**config.mk**
```make
export PLATFORM = asap7
export DESIGN_NAME = csa_tree_pipe
export DESIGN_NICKNAME = d
export VERILOG_FILES = /design/src/rtl/csa_pkg.sv /design/src/rtl/csa_row.sv /design/src/rtl/csa_tree_pipe.sv
export SDC_FILE = /design/constraint.sdc
export NUM_CORES = 1
export LEC_CHECK = 0
export ABC_AREA = 1
export BUFFER_PORTS_ARGS = -buffer_cell BUFx2_ASAP7_75t_R
export CAP_MARGIN = 20
export CORE_ASPECT_RATIO = 0.6
export CORE_MARGIN = 0.5
export CORE_UTILIZATION = 54
export CORNER = BC
export DETAILED_ROUTE_END_ITERATION = 10
export GPL_TIMING_DRIVEN = 0
export PLACE_DENSITY_LB_ADDON = 0.1
export SETUP_SLACK_MARGIN = 2.0
export SLEW_MARGIN = 20
export SYNTH_ARGS = -nofsm -noshare
export SYNTH_HDL_FRONTEND = slang
export SYNTH_HIERARCHICAL = 1
export SYNTH_MINIMUM_KEEP_SIZE = 0
export SYNTH_SLANG_ARGS = --single-unit
export TNS_END_PERCENT = 100
```
**constraint.sdc**
```tcl
# times in ps, capacitances in fF
create_clock -name clk -period 180 [get_ports clk]
set_input_delay 36 -clock clk [delete_from_list [all_inputs] [get_ports clk]]
set_output_delay 36 -clock clk [all_outputs]
set_load 5 [all_outputs]
```
**src/rtl/csa_pkg.sv**
```systemverilog
// Shared constants and elaboration-time helpers for the pipelined carry-save adder tree.
// Row bookkeeping: level 0 holds the NUM_OPS input rows; each later level holds the rows left after one 3:2 compression pass.
package csa_pkg;

  localparam int unsigned NUM_OPS_MIN = 3;
  localparam int unsigned NUM_OPS_MAX = 16;
  localparam int unsigned WIDTH_MIN   = 1;
  localparam int unsigned WIDTH_MAX   = 64;

  // Rows remaining after one level of 3:2 compression.
  function automatic int unsigned csa_next(input int unsigned n);
    return 2 * (n / 3) + (n % 3);
  endfunction

  function automatic int unsigned csa_levels(input int unsigned n);
    int unsigned rows;
    int unsigned lv;
    rows = n;
    lv   = 0;
    while (rows > 2) begin
      rows = csa_next(rows);
      lv++;
    end
    return lv;
  endfunction

  function automatic int unsigned csa_rows(input int unsigned n, input int unsigned lvl);
    int unsigned rows;
    rows = n;
    for (int unsigned i = 0; i < lvl; i++) rows = csa_next(rows);
    return rows;
  endfunction

  // Row offset of level lvl inside a flat concatenation of levels 0..lvl-1.
  function automatic int unsigned csa_row_off(input int unsigned n, input int unsigned lvl);
    int unsigned off;
    off = 0;
    for (int unsigned i = 0; i < lvl; i++) off += csa_rows(n, i);
    return off;
  endfunction

  function automatic int unsigned csa_out_w(input int unsigned width, input int unsigned n);
    return width + $clog2(n);
  endfunction

endpackage

```
**src/rtl/csa_row.sv**
```systemverilog
// One row of W-bit 3:2 compressors; the carry vector is returned already aligned (shifted left 1, top carry dropped).
module csa_row #(
  parameter int unsigned W = 19
) (
  input  logic [W-1:0] a_i,
  input  logic [W-1:0] b_i,
  input  logic [W-1:0] c_i,
  output logic [W-1:0] sum_o,
  output logic [W-1:0] carry_o
);

  assign sum_o   = a_i ^ b_i ^ c_i;
  assign carry_o = ((a_i & b_i) | (a_i & c_i) | (b_i & c_i)) << 1;

endmodule

```
**src/rtl/csa_tree_pipe.sv**
```systemverilog
// Pipelined Wallace tree of 3:2 compressors with valid/ready flow control, one register stage per level.
// Optional macro CSA_TREE_PIPE_CPA_EN appends a carry-propagate stage driving out_result.
module csa_tree_pipe
  import csa_pkg::*;
#(
  parameter int unsigned WIDTH   = 16,
  parameter int unsigned NUM_OPS = 8,
  localparam int unsigned OUT_W  = csa_out_w(WIDTH, NUM_OPS),
  localparam int unsigned LEVELS = csa_levels(NUM_OPS)
) (
  input  logic                     clk,
  input  logic                     rst_n,
  input  logic                     in_valid,
  output logic                     in_ready,
  input  logic [NUM_OPS*WIDTH-1:0] in_data,
  output logic                     out_valid,
  input  logic                     out_ready,
  output logic [OUT_W-1:0]         out_sum,
`ifdef CSA_TREE_PIPE_CPA_EN
  output logic [OUT_W-1:0]         out_carry,
  output logic [OUT_W-1:0]         out_result
`else
  output logic [OUT_W-1:0]         out_carry
`endif
);

  if (NUM_OPS < NUM_OPS_MIN || NUM_OPS > NUM_OPS_MAX ||
      WIDTH < WIDTH_MIN || WIDTH > WIDTH_MAX) begin : g_cfg_check
    $error("csa_tree_pipe: illegal configuration NUM_OPS=%0d WIDTH=%0d", NUM_OPS, WIDTH);
  end

  localparam int unsigned ALL_ROWS = csa_row_off(NUM_OPS, LEVELS + 1);
  localparam int unsigned REG_ROWS = ALL_ROWS - NUM_OPS;
  localparam int unsigned LAST_OFF = csa_row_off(NUM_OPS, LEVELS) - NUM_OPS;

  // Every level lives in one flat vector; a per-bit load mask lets a single process own all data registers.
  logic [NUM_OPS*OUT_W-1:0]  lvl0;
  logic [REG_ROWS*OUT_W-1:0] rows_q, rows_d, rows_mask;
  logic [ALL_ROWS*OUT_W-1:0] all_rows;
  logic [LEVELS-1:0]         vld_q, src_v, ld, upd;
  logic                      tail_ready;
  logic [OUT_W-1:0]          tree_sum, tree_carry;

  for (genvar i = 0; i < NUM_OPS; i++) begin : g_zext
    assign lvl0[i*OUT_W +: OUT_W] = OUT_W'(in_data[i*WIDTH +: WIDTH]);
  end

  assign all_rows = {rows_q, lvl0};

  for (genvar l = 1; l <= LEVELS; l++) begin : g_level
    localparam int unsigned NIN  = csa_rows(NUM_OPS, l - 1);
    localparam int unsigned NOUT = csa_rows(NUM_OPS, l);
    localparam int unsigned NG   = NIN / 3;
    localparam int unsigned NR   = NIN % 3;
    localparam int unsigned IOFF = csa_row_off(NUM_OPS, l - 1);
    localparam int unsigned OOFF = csa_row_off(NUM_OPS, l) - NUM_OPS;

    for (genvar g = 0; g < NG; g++) begin : g_grp
      csa_row #(.W(OUT_W)) u_row (
        .a_i    (all_rows[(IOFF + 3*g)     * OUT_W +: OUT_W]),
        .b_i    (all_rows[(IOFF + 3*g + 1) * OUT_W +: OUT_W]),
        .c_i    (all_rows[(IOFF + 3*g + 2) * OUT_W +: OUT_W]),
        .sum_o  (rows_d[(OOFF + 2*g)     * OUT_W +: OUT_W]),
        .carry_o(rows_d[(OOFF + 2*g + 1) * OUT_W +: OUT_W])
      );
    end

    for (genvar r = 0; r < NR; r++) begin : g_pass
      assign rows_d[(OOFF + 2*NG + r) * OUT_W +: OUT_W] = all_rows[(IOFF + 3*NG + r) * OUT_W +: OUT_W];
    end

    assign rows_mask[OOFF*OUT_W +: NOUT*OUT_W] = {(NOUT*OUT_W){upd[l-1]}};
  end

  always_comb begin
    src_v    = '0;
    src_v[0] = in_valid;
    for (int unsigned s = 1; s < LEVELS; s++) src_v[s] = vld_q[s-1];
  end

  // A stage loads when empty or when its successor loads, so bubbles collapse under a stalled output.
  always_comb begin
    ld           = '0;
    ld[LEVELS-1] = !vld_q[LEVELS-1] || tail_ready;
    for (int unsigned k = 1; k < LEVELS; k++) ld[LEVELS-1-k] = !vld_q[LEVELS-1-k] || ld[LEVELS-k];
  end

  assign upd      = ld & src_v;
  assign in_ready = ld[0];

  always_ff @(posedge clk or negedge rst_n) begin
    if (!rst_n) begin
      rows_q <= '0;
      vld_q  <= '0;
    end else begin
      rows_q <= (rows_q & ~rows_mask) | (rows_d & rows_mask);
      vld_q  <= (vld_q & ~ld) | (src_v & ld);
    end
  end

  assign tree_sum   = rows_q[LAST_OFF*OUT_W       +: OUT_W];
  assign tree_carry = rows_q[(LAST_OFF + 1)*OUT_W +: OUT_W];

`ifdef CSA_TREE_PIPE_CPA_EN
  logic             cpa_vld_q;
  logic [OUT_W-1:0] cpa_sum_q, cpa_carry_q, cpa_res_q;

  assign tail_ready = !cpa_vld_q || out_ready;

  always_ff @(posedge clk or negedge rst_n) begin
    if (!rst_n) begin
      cpa_vld_q   <= 1'b0;
      cpa_sum_q   <= '0;
      cpa_carry_q <= '0;
      cpa_res_q   <= '0;
    end else if (tail_ready) begin
      cpa_vld_q <= vld_q[LEVELS-1];
      if (vld_q[LEVELS-1]) begin
        cpa_sum_q   <= tree_sum;
        cpa_carry_q <= tree_carry;
        cpa_res_q   <= tree_sum + tree_carry;
      end
    end
  end

  assign out_valid  = cpa_vld_q;
  assign out_sum    = cpa_sum_q;
  assign out_carry  = cpa_carry_q;
  assign out_result = cpa_res_q;
`else
  assign tail_ready = out_ready;
  assign out_valid  = vld_q[LEVELS-1];
  assign out_sum    = tree_sum;
  assign out_carry  = tree_carry;
`endif

endmodule

```
==> results.toml, run 1 <==
[clock_network]
clkLatencyLatePin_ps = 66
cts_buffers = 16
cts_tree = "built"
cts-root-buf = "BUFx8"
htreeDepth = 1
cts_sinks = 289
clk_path_buf_depth = 3
cts.clk_slew.worst_paths_ps = 19

[die]
dieWidth_um = 27.7
die_h_um = 17.0
die-area_sq_um = 470
rows = 59
core-area_sq_um = 424
start_util = 0.543
io_pins = 172

[pwr]
p_seq_frac = 0.355
leakagePower_nw = 148
powerDensity_nw_per_um2 = 35500
sw_frac_of_total = 0.388
p_int_mw = 6.52
ir_drop_uv = 16600
switchingPower_mw = 4.13
p_clk_frac = 0.169
power_frac_comb = 0.476

[logic_synthesis]
synth.most_common_cell = "INVx1"
synth-main-ff-cell = "DFFASRHQNx1"
ys_ff_latch = 289
synth_area_per_cell_sq_um = 0.135
synth_top_cell_by_area = "DFFASRHQNx1"
synthTopCellsByArea = "DFFASRHQNx1 (48%), NOR2x1 (11%), FAx1 (9.6%)"
syn_area_sq_um = 230
synth_cell_types = 18
yosysSeqAreaShare = 0.476
async_flop_share = 1.00
yosys-top-cells-count = "INVx1 (487), NOR2x1 (295), DFFASRHQNx1 (289)"
yosysWarnings = 38
synth.top_cell.area_share = 0.476
netlist_instances = 1705

[run_status]
violations = "negative setup slack"
status = "finished with violations"

[grt]
grt_max_degree = 86
grtUsageTotal = 0.130
grt_pass1_vias = 14563
grt_pass1_wl_um = 7660
grt_overflow = 0

[placed_design]
portBuffers = 171
dp_slack_ps = -35.7
routabilityCongestion = 0.569
dp_cells = 2332
dp_hpwl_um = 3750
placed_area_sq_um = 262

[critical_path]
startpoint_type = "flip-flop"
crit_path_max_fanout = 2
r2r_end = "rows_q[235]"
startpoint = "vld_q[2]"
endpoint_kind = "output port"
endpoint = "in_ready"
r2r.worst_path.cells = 8
critPathArrivalTime_ps = 186
reg2reg_from = "vld_q[2]"
required_ps = 144
ff2ff_setup_slack_ps = -41
crit_type = "flip-flop to output port"

[sta]
finalWorstSetupSlack_ps = -42.4
rsz0062_at_grt = "yes"
min_period_ps = 222
hold_viol = 0
fin_hold_ws_ps = 1.39
max_freq_mhz = 4500
slew_viol_final = 0
slew_headroom = 0.300
setup_viol = 275
tightestPinTransition_ps = 224
setup_tns_ps = -5692
min_period_over_period = 1.24
clock_skew_ps = 7.49

[cells_and_area]
finalInstanceArea_sq_um = 300
drive_gt1_frac = 0.258
nets = 2579
instances_no_fill = 2496
fill_cells = 2163
area_delta_synth_final_pct = 30.2
diodes = 0

[detailed_routing]
wl_um = 5120
post_drt_via_cell_ratio = 6.29
drcViolationCount = 0
drt_iter0_markers = 370
vias = 15712
ant_nets = 0
first_pass_iters = 4
wl_per_cell_um = 2.05

[worst_hold_path]
hold_class = "primary input to flip-flop"

[job]
max_cap_viol_count = 0
## cells by family (layout without fill, tap and decap cells)
family                     Yosys count  after routing  share of synthesized area
AOI/OAI and AO/OA                  283            283                      0.132
other                                8            313                    0.00152
xor gates and xnor gates            12             12                    0.00911
and+or+nand+nor                    401            401                      0.153
buffers and inverters              604            942                      0.133
DFF                                289            289                      0.476
adders and majority gates          108            108                     0.0957
## state kept, by name, indices dropped and copies added (netlist names)
name    flops
rows_q    285
vld_q       4
## layout by cell type (no fill, tap or decap), types with 77 or more instances in the layout
master       netlist  routed
FAx1             108     108
NOR2x1           295     182
INVx1            487     484
TIEHIx1            1     289
NOR2x2             0     113
OAI21x1           78      78
NAND2x1           97      87
AOI21x1          109     109
AO21x1            77      77
BUFx2             96     235
DFFASRHQNx1      289     289
## how the worst min path moves through the flow
stage            startpoint     endpoint  slack, ps  depth (start not counted)
2_1_floorplan         rst_n    rows_q[0]         19                          0
3_3_place_gp    rows_q[150]  rows_q[150]         38                          1
3_5_place_dp    rows_q[129]  rows_q[129]         38                          1
4_1_cts         in_data[92]   rows_q[50]        0.1                          5
5_1_grt        in_data[125]  rows_q[108]        0.9                          5
6_report        in_data[45]   rows_q[13]          1                          5
## per-layer routing
metal	part of all wire	track usage	routed length (um)
M3	0.47	0.256	2420
M4	0.15	0.0297	767
M6	0	0	0
M2	0.35	0.343	1800
M7	0	0	0
M5	0.024	0.0163	122
## power groups by stage
stage                     registers [mW]  clock network (mW)  logic (mW)
final                               3.78                1.80        5.08
after global routing                3.82                1.87        5.30
after CTS                           3.78                1.81        4.84
after detailed placement            3.85                   0        4.25
after global placement              3.89                   0        4.20
after floorplan                     3.78                   0        3.55
## metrics by stage
| step | util | total power [mW] |
|---|---|---|
| detailed placement | 0.617 | 8.10 |
| finish | 0.707 | 10.7 |
| CTS | 0.684 | 10.4 |
| floorplan | - | 7.33 |
| global placement | 0.615 | 8.09 |
| global route | 0.707 | 11.0 |
## timing repair
item                       in CTS  in global routing
setup endpoints to repair     313                298
hold buffers                   73                  1
hold endpoints to repair       91                  1
gates cloned                   12                 15
setup buffers                  58                 24
gates resized for setup       320                150
pin swaps                       4                 10
## cell type report
class / count / area [sq um] / share of cell area
tap: 148 / 4.32 / 0.0144
tie: 313 / 13.7 / 0.0457
clock inverter: 5 / 0.627 / 0.00209
clock buffer: 22 / 5.90 / 0.0197
inverter: 487 / 21.4 / 0.0712
buffer: 76 / 10.8 / 0.0360
multi-input combinational: 804 / 97.1 / 0.324
timing repair buffer: 352 / 36.6 / 0.122
sequential: 289 / 110 / 0.365
## critical path, cell delays in order (launching register included)
cell	delay [ps]
DFFASRHQNx1	49
NOR3x1	20
NAND3x1	18
BUFx6f	17
BUFx6f	14
Note: power is estimated with default switching activity, not from simulation.
==> inputs of run 2 (changes only) <==
Settings changed: CORE_UTILIZATION 54 to 60.
Clock period 180 ps to 280 ps, I/O delays scaled along.
==> run 2 against run 1 <==
The flow now finishes without violations. Clock power decreased by 43%. Flip-flop and latch count unchanged. Clock skew decreased by 0.45 ps. Setup slack improved by 57 ps. Global-route usage increased by 0.15 points. Register-to-register slack improved by 90 ps. Die area decreased by 9.5%. Power decreased by 42%. Final cell count decreased by 5.8%. Critical path depth unchanged. Combinational power decreased by 46%. Clock-buffer cell count decreased by 3. Largest cell class unchanged.
==> results.toml, run 2 (same netlist as run 1, synthesis figures left out) <==
[critical_path]
critPathArrivalTime_ps = 210
path_buf_inv = 2
r2r.worst_path.cells = 8
crit_path_top_delay_cell = "DFFASRHQNx1"
crit_type = "flip-flop to output port"
endpoint_kind = "output port"
cpPeakStageDelay_ps = 46
startpoint_type = "flip-flop"
crit_path_max_fanout = 10
worst-path-stages = 4
required_ps = 224
path_delay_family = "buffers and inverters"
ff2ff_setup_slack_ps = 49
path_cells = "NOR3x1 > NAND3x1 > BUFx3 > BUFx2"

[sta]
clock_skew_ps = 7.04
rsz0062_at_grt = "no"
min_period_ps = 266
min_period_over_period = 0.949
max_freq_mhz = 3760
finalWorstSetupSlack_ps = 14.3
slew_headroom = 0.327
setup_tns_ps = 0
hold_viol = 0
tightestPinTransition_ps = 215
setup_viol = 0
slew_viol_final = 0

[placed_design]
dp_cells = 2325
dp_hpwl_um = 3690
routabilityCongestion = 0.584
dp_slack_ps = 47.6
portBuffers = 171

[detailed_routing]
drcViolationCount = 0
wl_um = 4500
drt_iter0_markers = 468
post_drt_via_cell_ratio = 6.31
first_pass_iters = 4
vias = 14831
wl_per_cell_um = 1.91
ant_nets = 0

[clock_network]
cts.clk_slew.worst_paths_ps = 18
htreeDepth = 1
cts-root-buf = "BUFx8"
cts_tree = "built"
cts_buffers = 15
clkLatencyLatePin_ps = 65
cts_sinks = 289
clk_path_buf_depth = 3

[die]
io_pins = 172
die-area_sq_um = 425
dieWidth_um = 26.3
rows = 56
start_util = 0.604
die_h_um = 16.2
core-area_sq_um = 381

[cells_and_area]
reg_top3 = "rows_q x285, vld_q x4"
drive_gt1_frac = 0.155
most-common-layout-cells = "INVx1 (487), NOR2x1 (295), DFFASRHQNx1 (289), TIEHIx1 (289), BUFx2 (269)"
diodes = 0
top_register = "rows_q"
largest_register_ffs = 285
mostFrequentLayoutCell = "INVx1"
fill_cells = 2107
nets = 2447
area_delta_synth_final_pct = 15.9
final_util = 0.701
instances_no_fill = 2352

[pwr]
p_int_mw = 3.74
ir_drop_uv = 8390
leakagePower_nw = 117
sw_frac_of_total = 0.396
p_clk_frac = 0.166
p_seq_frac = 0.394
total_power_mw = 6.20
powerDensity_nw_per_um2 = 23200
power_frac_comb = 0.440
switchingPower_mw = 2.46

[job]
max_cap_viol_count = 0

[grt]
grt_overflow = 0
grt_pass1_vias = 14129
grt_pass1_wl_um = 7160
grtUsageTotal = 0.132
grt_max_degree = 97

[run_status]
status = "completed"

[worst_hold_path]
hold-path-cell-count = 3
hold_class = "primary input to flip-flop"
## run 2: path summary, 6_finish.rpt
| kind | startpoint | to |
|---|---|---|
| min in group asynchronous | rst_n | rows_q[7] |
| worst min register to register | rows_q[129] | rows_q[129] |
| worst max-delay path | vld_q[2] | in_ready |
| max in group asynchronous | rst_n | rows_q[174] |
| worst max register to register | vld_q[3] | rows_q[69] |
| worst min-delay path | in_data[101] | rows_q[81] |
## run 2: timing repair
item                                   4_1_cts  5_1_grt
hold buffers                                 2        2
gates resized for setup                      1        0
endpoints found under the hold margin        8        2
setup endpoints to repair                    1        0
setup buffers                                2        0
## run 2: worst min-delay path: cells and delay by family
family                 cells  cell delay [ps]
and+or+nand+nor            2               13
buffers and inverters      1               11
## run 2: layout make-up
class / count / area, sq um / share of cell area
flip-flops and latches: 289 / 110 / 0.410
multi-input cells: 804 / 89.9 / 0.337
inverters: 487 / 21.3 / 0.0797
repair buffers: 180 / 14.0 / 0.0524
tie cells: 313 / 13.7 / 0.0513
plain buffers: 117 / 9.26 / 0.0347
clock buffers: 19 / 5.13 / 0.0192
well taps: 141 / 4.11 / 0.0154
clock inverters: 2 / 0.146 / 0.000546
## run 2: stage by stage
| step | hold WS [ps] | area [sq um] |
|---|---|---|
| 4_1_cts | 0.494 | 267 |
| 2_1_floorplan | 36.9 | 244 |
| 3_3_place_gp | 37.9 | 260 |
| 5_1_grt | 0.294 | 267 |
| 6_report | 1.23 | 267 |
| 3_5_place_dp | 38.2 | 261 |
## run 2: power by group through the flow
| stage | registers, mW | clock network, mW | logic (mW) |
|---|---|---|---|
| after CTS | 2.44 | 1.04 | 2.73 |
| after detailed placement | 2.47 | 0 | 2.72 |
| final | 2.44 | 1.03 | 2.73 |
| after floorplan | 2.43 | 0 | 2.28 |
| after global placement | 2.50 | 0 | 2.69 |
| after global routing | 2.46 | 1.07 | 2.87 |
## run 2: per-layer routing
metal | GRT usage | wire (um) | vias to the layer above
M1 | - | - | 5252
M2 | 0.353 | 1600 | 8299
M3 | 0.257 | 2160 | 1096
M4 | 0.0291 | 627 | 184
M5 | 0.0163 | 111 | 0
M6 | 0 | 0 | 0
M7 | 0 | 0 | -
